File: src/rtl/funnel_shift_arbiter.sv
// Two-requester round-robin front end sharing one registered funnel shifter.
// A grant loads the result register. Grant and drain may happen on the same edge.
module funnel_shift_arbiter #(
    parameter int W     = 10,
    parameter int AMT_W = 4,
    parameter int CNT_W = 16
) (
    input  logic             clk,
    input  logic             rst_n,
    input  logic             req0_valid,
    output logic             req0_ready,
    input  logic [W-1:0]     req0_hi,
    input  logic [W-1:0]     req0_lo,
    input  logic [AMT_W-1:0] req0_amt,
    input  logic             req1_valid,
    output logic             req1_ready,
    input  logic [W-1:0]     req1_hi,
    input  logic [W-1:0]     req1_lo,
    input  logic [AMT_W-1:0] req1_amt,
    output logic             out_valid,
    input  logic             out_ready,
    output logic [W-1:0]     out_data,
    output logic             out_src,
    output logic             out_err,
    output logic [CNT_W-1:0] done_cnt
);

    logic [1:0]       req_valid;
    logic [W-1:0]     req_hi    [2];
    logic [W-1:0]     req_lo    [2];
    logic [AMT_W-1:0] req_amt   [2];
    logic [W-1:0]     shift_res [2];
    logic [1:0]       shift_err;

    assign req_valid  = {req1_valid, req0_valid};
    assign req_hi[0]  = req0_hi;
    assign req_hi[1]  = req1_hi;
    assign req_lo[0]  = req0_lo;
    assign req_lo[1]  = req1_lo;
    assign req_amt[0] = req0_amt;
    assign req_amt[1] = req1_amt;

    // Both shifters are evaluated in parallel; only the granted one is registered.
    generate
        for (genvar gi = 0; gi < 2; gi++) begin : g_shift
            logic [2*W-1:0] funnel;
            logic [W-1:0]   shifted;
            assign funnel         = {req_hi[gi], req_lo[gi]};
            assign shifted        = W'(funnel >> req_amt[gi]);
            assign shift_err[gi]  = (32'(req_amt[gi]) > 32'(W));
            assign shift_res[gi]  = shift_err[gi] ? '0 : shifted;
        end
    endgenerate

    logic             out_valid_q, out_valid_d;
    logic [W-1:0]     out_data_q,  out_data_d;
    logic             out_src_q,   out_src_d;
    logic             out_err_q,   out_err_d;
    logic             rr_q,        rr_d;
    logic [CNT_W-1:0] done_cnt_q,  done_cnt_d;

    logic       can_accept;
    logic [1:0] grant;
    logic       fire;
    logic       gsel;

    assign can_accept = !out_valid_q | out_ready;
    assign grant[0]   = req_valid[0] & (!req_valid[1] | !rr_q);
    assign grant[1]   = req_valid[1] & (!req_valid[0] |  rr_q);
    // rst_n gating keeps both readys low for the whole reset interval.
    assign fire       = can_accept & rst_n & (|grant);
    assign gsel       = grant[1];
    assign req0_ready = can_accept & rst_n & grant[0];
    assign req1_ready = can_accept & rst_n & grant[1];

    always_comb begin
        out_valid_d = out_valid_q;
        out_data_d  = out_data_q;
        out_src_d   = out_src_q;
        out_err_d   = out_err_q;
        rr_d        = rr_q;
        done_cnt_d  = done_cnt_q;
        if (out_valid_q && out_ready) begin
            done_cnt_d = done_cnt_q + CNT_W'(1);
        end
        if (fire) begin
            out_valid_d = 1'b1;
            out_data_d  = shift_res[gsel];
            out_src_d   = gsel;
            out_err_d   = shift_err[gsel];
            rr_d        = ~gsel;
        end else if (out_ready) begin
            out_valid_d = 1'b0;
        end
    end

    always_ff @(posedge clk or negedge rst_n) begin
        if (!rst_n) begin
            out_valid_q <= 1'b0;
            out_data_q  <= '0;
            out_src_q   <= 1'b0;
            out_err_q   <= 1'b0;
            rr_q        <= 1'b0;
            done_cnt_q  <= '0;
        end else begin
            out_valid_q <= out_valid_d;
            out_data_q  <= out_data_d;
            out_src_q   <= out_src_d;
            out_err_q   <= out_err_d;
            rr_q        <= rr_d;
            done_cnt_q  <= done_cnt_d;
        end
    end

    assign out_valid = out_valid_q;
    assign out_data  = out_data_q;
    assign out_src   = out_src_q;
    assign out_err   = out_err_q;
    assign done_cnt  = done_cnt_q;

endmodule

File: config.mk
export PLATFORM = asap7
export DESIGN_NAME = funnel_shift_arbiter
export DESIGN_NICKNAME = d
export VERILOG_FILES = /design/src/rtl/funnel_shift_arbiter.sv
export SDC_FILE = /design/constraint.sdc
export NUM_CORES = 1
export LEC_CHECK = 0
export ABC_AREA = 1
export CELL_PAD_IN_SITES_DETAIL_PLACEMENT = 1
export CELL_PAD_IN_SITES_GLOBAL_PLACEMENT = 2
export CORE_MARGIN = 3
export CORE_UTILIZATION = 41
export CORNER = BC
export CTS_BUF_LIST = BUFx2_ASAP7_75t_R
export CTS_CLUSTER_DIAMETER = 30
export DETAILED_ROUTE_END_ITERATION = 10
export DONT_BUFFER_PORTS = 1
export PLACE_DENSITY = 0.95
export SETUP_SLACK_MARGIN = 5.0
export SLEW_MARGIN = 30
export SYNTH_ARGS = -nofsm -noshare
export SYNTH_HDL_FRONTEND = slang
export SYNTH_SLANG_ARGS = --single-unit
File: constraint.sdc
# times in ps, capacitances in fF
create_clock -name clk -period 235 [get_ports clk]
set_input_delay 11.75 -clock clk [delete_from_list [all_inputs] [get_ports clk]]
set_output_delay 11.75 -clock clk [all_outputs]
set_load 1 [all_outputs]
==> results of run 1 <==
[final timing paths]
check                             from           end  slack [ps]
max                               rr_q   out_data[0]          33
min                        req1_amt[1]   out_data[9]         0.5
max reg2reg                       rr_q   out_data[0]          33
min reg2reg                    out_err       out_err          43
max in group asynchronous        rst_n  done_cnt[11]         208
min in group asynchronous        rst_n   done_cnt[3]           5
[area by class of cell]
type | count | area [sq um] | area share [%]
clock buffers | 5 | 0.365 | 0.586
clock inverters | 2 | 0.117 | 0.188
inverters | 75 | 3.60 | 5.79
multi-input cells | 391 | 41.3 | 66.5
flip-flops and latches | 30 | 11.4 | 18.3
well taps | 86 | 2.51 | 4.03
tie cells | 30 | 1.31 | 2.11
repair buffers | 21 | 1.55 | 2.49
[metrics by stage]
| stage | setup WS, ps | power (mW) | hold WS [ps] | utilization (%) |
|---|---|---|---|---|
| 2_1_floorplan | 59.1 | 0.727 | -5.15 | - |
| 3_3_place_gp | 54.1 | 0.737 | -3.91 | 43.3 |
| 3_5_place_dp | 50.3 | 0.746 | -3.90 | 43.3 |
| 4_1_cts | 34.2 | 0.866 | 0.428 | 44.7 |
| 5_1_grt | 27.0 | 0.899 | 0.874 | 44.7 |
| 6_report | 33.2 | 0.855 | 0.472 | 44.7 |
[kinds of logic (layout without fill, tap and decap cells)]
kind of cell,after synthesis,count (layout),share of synthesized area (%)
AOI/OAI and AO/OA,188,188,36.3
xor gates and xnor gates,11,11,2.96
buffers and inverters,98,103,11.6
DFF,30,30,19.1
other,1,30,0.0733
and+or+nand+nor,192,192,30.1
[power breakdown]
| group | total [mW] | switching, mW | internal [mW] |
|---|---|---|---|
| combinational | 0.457 | 0.279 | 0.178 |
| sequential | 0.303 | 0.0467 | 0.256 |
| clock | 0.0958 | 0.0644 | 0.0314 |
[cell usage after synthesis, types with 3 or more instances]
| library cell | instances | area, sq um |
|---|---|---|
| BUFx2 | 6 | 0.437 |
| INVx1 | 65 | 2.84 |
| OR3x1 | 3 | 0.262 |
| AND2x2 | 37 | 3.24 |
| BUFx6f | 7 | 1.02 |
| AND3x1 | 18 | 1.57 |
| NAND2x2 | 7 | 1.02 |
| INVx2 | 5 | 0.292 |
| NOR3x1 | 4 | 0.642 |
| AOI211x1 | 4 | 0.700 |
| AO21x1 | 17 | 1.49 |
| OR2x2 | 4 | 0.350 |
| NOR2x1 | 52 | 4.55 |
| NOR2x2 | 4 | 0.583 |
| OAI21x1 | 88 | 10.3 |
| BUFx12f | 5 | 1.31 |
| XOR2x2 | 11 | 1.76 |
| DFFASRHQNx1 | 30 | 11.4 |
| NAND2x1 | 58 | 5.07 |
| AOI21x1 | 74 | 8.63 |
| OA21x2 | 4 | 0.408 |
[routing by layer]
| metal | vias up | GRT usage [%] | part of all wire, % |
|---|---|---|---|
| M1 | 1723 | - | - |
| M2 | 2334 | 10.6 | 35 |
| M3 | 192 | 11.0 | 47 |
| M4 | 60 | 3.14 | 12 |
| M5 | 2 | 2.06 | 6.0 |
| M6 | 0 | 0 | 0 |
| M7 | - | 0 | 0 |
[state kept, by name, summed over array words and instances (netlist names)]
name,cells
done_cnt,16
out_err,1
out_valid,1
out_src,1
out_data,10
rr_q,1
[worst register-to-register path: cells and delay by family, from the launching register on]
family / cells / stage delay (ps)
buffers and inverters: 4 / 76
DFF: 1 / 42
AOI/OAI and AO/OA: 4 / 72
==> results.yml, run 1 <==
critical_path:
  crit_path_end_kind: "register"
  reg2reg_depth: 8
  arrival_ps: 227
  path_depth: 8
  critical_path_buf_inv_count: 4
  critPathTopFamily: "buffers and inverters"
  max_stage_delay_ps: 42
  worst_setup_path_start_kind: "register"
  critPathMaxFanout: 10
  critPathMostFrequentCell: "AOI21x1"
  critPathKind: "register to register"
  cp.required_ps: 260
  slowest_stage: "DFFASRHQNx1"
  crit_chain: "INVx1, OAI21x1, AOI21x1, INVx2, AOI21x1, BUFx2, AOI21x1, BUFx2"
global_routing:
  grt_pass1_vias: 4299
  grt_usage_pct: 5.48
  grt_max_degree: 40
  grt_pass1_wl_mm: 2.29
  overflow: 0
floorplan:
  dieHeight_um: 18.1
  start_util_pct: 42.9
  rows: 43
  die_w_um: 18.1
  ioPinCount: 84
  die_area_sq_um: 326
  core_sq_um: 139
clocking:
  cts_buffer_depth: 2
  h-tree-depth: 2
  clock_sinks: 30
  ctsResizeCount: 0
  cts_hold_buf: 20
  clk_latency_ps: 37
  cts_tree: "built"
  cts_buffers: 5
  cts_root_buf: "BUFx2"
  path_clk_slew_ps: 20
  postCtsSetupRepairBufs: 0
routing:
  postRouteWirelength_mm: 1.46
  wl_m4_um: 175
  route.antenna.remaining_nets: 0
  vias_per_cell: 6.74
  wl_per_cell_um: 2.28
  drcViolationCount: 0
  dr.pass1.iters: 4
  wl_m2_um: 508
  wl_m3_um: 691
  drt-initial-drc-count: 79
  vias: 4311
final_layout:
  num_antenna_cells: 0
  final_cell_mix: "OAI21x1 (88), AOI21x1 (74), INVx1 (65), NAND2x1 (58), NOR2x1 (52)"
  layoutNonFillerInstCount: 640
  final_area_sq_um: 62.2
  fin_nets: 607
  drive_gt1_share_pct: 19.1
  layout_commonest_cell: "OAI21x1"
  nFillCells: 987
  syn_to_final_growth_pct: 4.20
place:
  placed_cells: 613
  dpl.hpwl_mm: 1.24
  portBuffers: 0
  gp_congestion: 0.561
  dpl_cell_area_sq_um: 60.2
sta:
  finalCriticalPeriod_ps: 202
  maxSlewViolCount: 0
  period_share_pct: 85.9
  fmax_ghz: 4.96
  skew_ps: 3.37
  slew-limit-headroom_pct: 69.5
  tns_ps: 0
  finalHoldViolations: 0
  setup_viol: 0
  tightestPinTransition_ps: 97.7
  rsz0062_at_grt: "false"
worst_hold_path:
  hold_path.class: "input pin to register"
  hold_depth: 4
outcome:
  outcome: "finished clean"
flow_run:
  drv_cap: 0
pwr:
  leakage_nw: 32.5
  power_density_nw_per_um2: 13800
  vdd_drop_max_mv: 4.36
logic_synthesis:
  async_reset_ff_share_pct: 100
  synth_ff_type: "DFFASRHQNx1"
  yosys_register_bits: 30
  ys_warn_count: 1
  yosysSeqAreaShare_pct: 19.1
  syn-cell-area_sq_um: 59.6
  postSynthAreaPerCell_sq_um: 0.115
  synth_cells: 520
  ys_types: 32
No activity file was read; power rests on OpenSTA's default activity.
==> inputs of run 2 (changes only) <==
--- a/config.mk
+++ b/config.mk
@@ -15,7 +15,8 @@
 export CTS_CLUSTER_DIAMETER = 30
 export DETAILED_ROUTE_END_ITERATION = 10
 export DONT_BUFFER_PORTS = 1
-export PLACE_DENSITY = 0.95
+export GPL_TIMING_DRIVEN = 0
+export PLACE_DENSITY = 0.93
 export SETUP_SLACK_MARGIN = 5.0
 export SLEW_MARGIN = 30
 export SYNTH_ARGS = -nofsm -noshare
==> run 2 against run 1 <==
Against the previous run:
- the run now ends with negative hold slack unresolved
- combinational power increased by 5.5%
- flip-flop and latch count unchanged
- routed wire length increased by 2.9%
- non-clock buffer count increased by 9
- setup slack improved by 12 ps
- sequential share of layout area decreased by 0.64 points
- final cell count increased by 1.4%
- first-iteration DRC count increased by 16%
- sequential power about the same
- critical path type unchanged
==> results.yml, run 2 (synthesized netlist as in run 1, its figures left out) <==
sta:
  rsz0062_at_grt: "false"
  tns_ps: 0
  fmax_ghz: 5.27
  finalCriticalPeriod_ps: 190
  slew-limit-headroom_pct: 70.1
  maxSlewViolCount: 0
  hold_ws_ps: -0.504
  period_share_pct: 80.7
  setup_viol: 0
  tightestPinTransition_ps: 95.7
  skew_ps: 2.33
  finalHoldViolations: 1
  fin_ws_ps: 45.4
pwr:
  vdd_drop_max_mv: 5.26
  power_density_nw_per_um2: 13700
  clkPwrFrac_pct: 10.9
  leakage_nw: 34.7
  swShare_pct: 46.2
  p_sw_mw: 0.407
  pwr-share-comb_pct: 54.7
  internal-power_mw: 0.473
  p_total_mw: 0.880
  pwr-share-seq_pct: 34.4
critical_path:
  cp.required_ps: 259
  critPathKind: "register to register"
  crit_path_end_kind: "register"
  critPathMaxFanout: 6
  arrival_ps: 213
  ff2ff_setup_slack_ps: 45
  worst_setup_path_start_kind: "register"
global_routing:
  overflow: 0
  m4_usage_pct: 2.76
  busiest_layer: "M3"
  grt_use_m3_pct: 11.1
  grt_max_degree: 31
  grt_usage_pct: 5.57
  grt_pass1_vias: 4380
  grt_util_m2_pct: 10.9
  grt_pass1_wl_mm: 2.34
outcome:
  outcome: "complete, but fails checks"
  violations: "negative hold slack"
clocking:
  ctsResizeCount: 0
  cts_hold_buf: 7
  h-tree-depth: 2
  cts_root_buf: "BUFx2"
  path_clk_slew_ps: 20
  postCtsSetupRepairBufs: 0
  clock_sinks: 30
  clk_latency_ps: 36
  cts_buffer_depth: 2
  cts_tree: "built"
  cts_buffers: 5
routing:
  drcViolationCount: 0
  wl_m2_um: 535
  vias: 4290
  wl_m3_um: 700
  dr.pass1.iters: 4
  wl_m4_um: 171
  postRouteWirelength_mm: 1.50
  wl_per_cell_um: 2.32
  drt-initial-drc-count: 92
  route.antenna.remaining_nets: 0
  vias_per_cell: 6.61
flow_run:
  drv_cap: 0
final_layout:
  layout_commonest_cell: "OAI21x1"
  largest_reg_flops: 16
  drive_gt1_share_pct: 20.4
  syn_to_final_growth_pct: 7.99
  final_cell_mix: "OAI21x1 (88), AOI21x1 (74), INVx1 (65), NAND2x1 (58), NOR2x1 (52)"
  fin_nets: 616
  layoutNonFillerInstCount: 649
  num_antenna_cells: 0
place:
  dpl.hpwl_mm: 1.31
  placed_cells: 635
  gp_congestion: 0.587
  portBuffers: 0
  dp_slack_ps: 48.3
floorplan:
  dieHeight_um: 18.1
  start_util_pct: 42.9
  core_sq_um: 139
  die_w_um: 18.1
  die_area_sq_um: 326
  ioPinCount: 84
  rows: 43
worst_hold_path:
  hold_path.class: "input pin to register"
-- run 2: cell count changes in the layout (fill, tap and decap cells not counted) --
cell,change
BUFx5,+1
BUFx3,+1
BUFx2,-7
BUFx12f,+5
BUFx6f,+7
BUFx4f,+2
-- run 2: path summary, 6_finish.rpt --
kind / cells after the start / to / start
worst max-delay path: 6 / done_cnt[9] / out_valid
worst min-delay path: 4 / out_data[0] / out_ready
worst max register to register: 6 / done_cnt[9] / out_valid
worst min register to register: 1 / out_err / out_err
max in group asynchronous: 2 / out_data[6] / rst_n
min in group asynchronous: 2 / done_cnt[5] / rst_n
-- run 2: per-layer routing --
layer,up-vias,share of wire (%)
M7,-,0
M6,0,0
M3,210,47
M1,1741,-
M5,0,6.4
M2,2285,36
M4,54,11
-- run 2: through the flow --
stage | utilization, % | instance area (sq um)
4_1_cts | 46.3 | 64.4
5_1_grt | 46.3 | 64.4
6_report | 46.3 | 64.4
2_1_floorplan | - | 60.9
3_3_place_gp | 45.6 | 63.4
3_5_place_dp | 45.6 | 63.4
-- run 2: power groups by stage --
| stage | clock network (mW) | logic (mW) | registers (mW) |
|---|---|---|---|
| 2_1_floorplan | 0 | 0.424 | 0.303 |
| 3_3_place_gp | 0 | 0.473 | 0.307 |
| 3_5_place_dp | 0 | 0.480 | 0.309 |
| 4_1_cts | 0.0971 | 0.491 | 0.303 |
| 5_1_grt | 0.103 | 0.513 | 0.307 |
| 6_report | 0.0955 | 0.482 | 0.303 |
-- run 2: area by class of cell --
cell class                 instances  area [sq um]
sequential                        30          11.4
clock inverter                     2         0.117
timing repair buffer               7         0.510
buffer                            23          3.30
tap                               86          2.51
multi-input combinational        391          41.3
clock buffer                       5         0.365
inverter                          75          3.60
fill                             999          74.8
tie                               30          1.31
-- run 2: worst max-delay path, cell delays in order (launching register included) --
cell,delay [ps]
DFFASRHQNx1,56
NOR2x2,21
NAND2x2,11
NOR2x1,14
AND4x2,36
NAND2x1,12
XOR2x2,25
==> inputs of run 3 (changes only) <==
--- a/config.mk
+++ b/config.mk
@@ -5,18 +5,18 @@
 export SDC_FILE = /design/constraint.sdc
 export NUM_CORES = 1
 export LEC_CHECK = 0
-export ABC_AREA = 1
+export ABC_AREA = 0
 export CELL_PAD_IN_SITES_DETAIL_PLACEMENT = 1
 export CELL_PAD_IN_SITES_GLOBAL_PLACEMENT = 2
 export CORE_MARGIN = 3
-export CORE_UTILIZATION = 41
+export CORE_UTILIZATION = 36
 export CORNER = BC
 export CTS_BUF_LIST = BUFx2_ASAP7_75t_R
 export CTS_CLUSTER_DIAMETER = 30
 export DETAILED_ROUTE_END_ITERATION = 10
 export DONT_BUFFER_PORTS = 1
 export GPL_TIMING_DRIVEN = 0
-export PLACE_DENSITY = 0.93
+export PLACE_DENSITY = 0.88
 export SETUP_SLACK_MARGIN = 5.0
 export SLEW_MARGIN = 30
 export SYNTH_ARGS = -nofsm -noshare
==> constraint.sdc (replaced) <==
# times in ps, capacitances in fF
create_clock -name clk -period 170 [get_ports clk]
set_input_delay 8.5 -clock clk [delete_from_list [all_inputs] [get_ports clk]]
set_output_delay 8.5 -clock clk [all_outputs]
set_load 1 [all_outputs]
==> run 3 against run 2 <==
Against the previous run:
- combinational power is 12% higher
- the flow finishes with violations (negative setup slack)
- clock power grew 50%
- flip-flop and latch count is the same
- die area decreased by 5.3%
- largest cell class unchanged
- sequential share of layout area up 2.7 points
==> results.yml, run 3 <==
outcome:
  outcome: "complete, but fails checks"
  violations: "negative setup slack"
logic_synthesis:
  yosys_register_bits: 30
  yosys.cell_count.top_type: "INVx1"
  syn-cell-area_sq_um: 48.3
  netlist_top_cells_area: "DFFASRHQNx1 (24%), OA211x2 (12%), INVx1 (6.5%), AND2x2 (6.3%), AO21x1 (6.3%)"
  synth-compound-area-share_pct: 40.5
  ys_warn_count: 1
  ys_types: 30
  synth_top_area_share_pct: 23.6
  synthAdderAreaFrac_pct: 0
  yosysSeqAreaShare_pct: 23.6
  synth_cells: 425
  synth-simple-area-share_pct: 22.0
  synth_ff_type: "DFFASRHQNx1"
  synth_xor_area_share_pct: 3.71
  synth_top_area_cell: "DFFASRHQNx1"
  synth_comb_area_leader: "compound AO/OA/AOI/OAI gates"
  ys_top_cells_by_count: "INVx1 (72), OA211x2 (48), AND2x2 (35), AO21x1 (35), NAND2x1 (34)"
  postSynthAreaPerCell_sq_um: 0.114
  async_reset_ff_share_pct: 100
clocking:
  cts_buffers: 5
  cts_root_buf: "BUFx2"
  path_clk_slew_ps: 21
  clock_sinks: 30
  clk_latency_ps: 37
  h-tree-depth: 2
  cts_buffer_depth: 2
  cts_tree: "built"
final_layout:
  fin_nets: 545
  final_cell_mix: "INVx1 (71), OA211x2 (48), BUFx2 (39), AO21x1 (35), NAND2x1 (33)"
  multi_input_area_sq_um: 32.3
  num_antenna_cells: 0
  nFillCells: 897
  largest_reg_flops: 16
  regArea_sq_um: 11.4
  drive_gt1_share_pct: 40.0
  layout_commonest_cell: "INVx1"
  syn_to_final_growth_pct: 15.7
  final_area_sq_um: 55.9
place:
  dpl_cell_area_sq_um: 51.9
  dpl.hpwl_mm: 1.22
  gp_congestion: 0.536
  portBuffers: 0
floorplan:
  start_util_pct: 37.9
  die_area_sq_um: 309
  rows: 41
  ioPinCount: 84
  die_w_um: 17.6
  dieHeight_um: 17.6
  core_sq_um: 127
sta:
  finalCriticalPeriod_ps: 222
  slew-limit-headroom_pct: 70.9
  tightestPinTransition_ps: 93.2
  finalHoldViolations: 0
  fmax_ghz: 4.50
  period_share_pct: 131
  hold_ws_ps: 0.811
  rsz0062_at_grt: "true"
  setup_viol: 15
  maxSlewViolCount: 0
  fin_ws_ps: -52.0
  skew_ps: 3.40
critical_path:
  cp.required_ps: 194
  critPathMaxFanout: 3
  critPathKind: "register to register"
  worst_setup_path_start_kind: "register"
  crit_path_end_kind: "register"
  arrival_ps: 246
pwr:
  clkPwrFrac_pct: 13.5
  p_sw_mw: 0.408
  internal-power_mw: 0.653
  swShare_pct: 38.5
  vdd_drop_max_mv: 4.01
  leakage_nw: 30.8
  power_density_nw_per_um2: 19000
  pwr-share-seq_pct: 35.7
  pwr-share-comb_pct: 50.8
global_routing:
  busiest_layer: "M2"
  grt_util_m2_pct: 11.5
  overflow: 0
  m4_usage_pct: 3.69
  grt_pass1_vias: 3962
  grt_pass1_wl_mm: 2.19
  grt_max_degree: 29
  grt_usage_pct: 5.58
  grt_use_m3_pct: 10.7
routing:
  wl_per_cell_um: 2.61
  drcViolationCount: 0
  wl_m3_um: 672
  wl_m4_um: 213
  vias: 4203
  wl_m2_um: 543
  dr.pass1.iters: 4
  vias_per_cell: 7.31
  postRouteWirelength_mm: 1.50
  drt-initial-drc-count: 135
  route.antenna.remaining_nets: 0
worst_hold_path:
  hold_path.class: "input pin to register"
flow_run:
  drv_cap: 0
-- run 3: cell types whose count changed in the layout (fill, tap and decap cells not counted), moves of 16 or more --
cell	change
OAI21x1	-77
AOI21x1	-56
OA211x2	+48
NOR2x1	-43
NAND2x1	-25
BUFx2	+21
AO21x1	+18
OA21x2	+16
-- run 3: kinds of logic after synthesis --
family | after synthesis
compound gates | 168
xor+xnor | 11
buf+inv | 96
flops | 30
other cells | 1
simple gates | 119
-- run 3: worst paths after layout --
kind,from,end,slack (ps),cells past startpoint
max,done_cnt[0],done_cnt[13],-52,7
max in group asynchronous,rst_n,done_cnt[3],107,4
min,req1_valid,out_valid,0.8,3
min in group asynchronous,rst_n,done_cnt[10],10,3
max reg2reg,done_cnt[0],done_cnt[13],-52,7
min reg2reg,out_src,out_src,39,1
-- run 3: what timing repair did --
item,4_1_cts,5_1_grt
cloned,0,1
gates resized for setup,11,9
hold buffers,11,0
endpoints found under the hold margin,39,0
pin swaps,11,10
endpoints found under the setup margin,17,23
setup buffers,13,7
-- run 3: layout make-up --
cell class / count / area share (%)
Buffer: 24 / 3.42
Clock buffer: 6 / 0.783
Clock inverter: 2 / 0.209
Inverter: 72 / 5.66
Multi-Input combinational cell: 298 / 57.8
Sequential cell: 30 / 20.4
Tap cell: 82 / 4.28
Tie cell: 30 / 2.35
Timing Repair Buffer: 31 / 5.17
-- run 3: through the flow --
stage	utilization (%)	power (mW)	cells	TNS, ps	setup WS [ps]
floorplan	-	0.796	454	-326	-68.0
global placement	40.8	0.854	536	-463	-78.0
detailed placement	40.8	0.863	536	-487	-80.2
CTS	43.0	1.05	568	-359	-55.3
global route	43.9	1.11	575	-417	-57.1
finish	43.9	1.06	575	-348	-52.0
-- run 3: worst max-delay path, stage by stage, from the launching register on --
cell         delay (ps)
DFFASRHQNx1          45
OR2x2                20
OR5x1                36
OR5x1                32
OR4x1                33
BUFx3                18
OAI21x1               8
AND2x2               15
-- run 3: power groups by stage --
stage                     Combinational [mW]  Sequential [mW]  Clock (mW)
final                                  0.540            0.379       0.143
after global routing                   0.571            0.384       0.151
after CTS                              0.523            0.377       0.145
after detailed placement               0.474            0.388           0
after global placement                 0.469            0.385           0
after floorplan                        0.415            0.381           0
-- run 3: metal layers --
layer	up-vias	part of all wire, %
M4	46	14
M7	-	0
M3	229	45
M2	2352	36
M6	0	0
M5	0	4.7
M1	1576	-
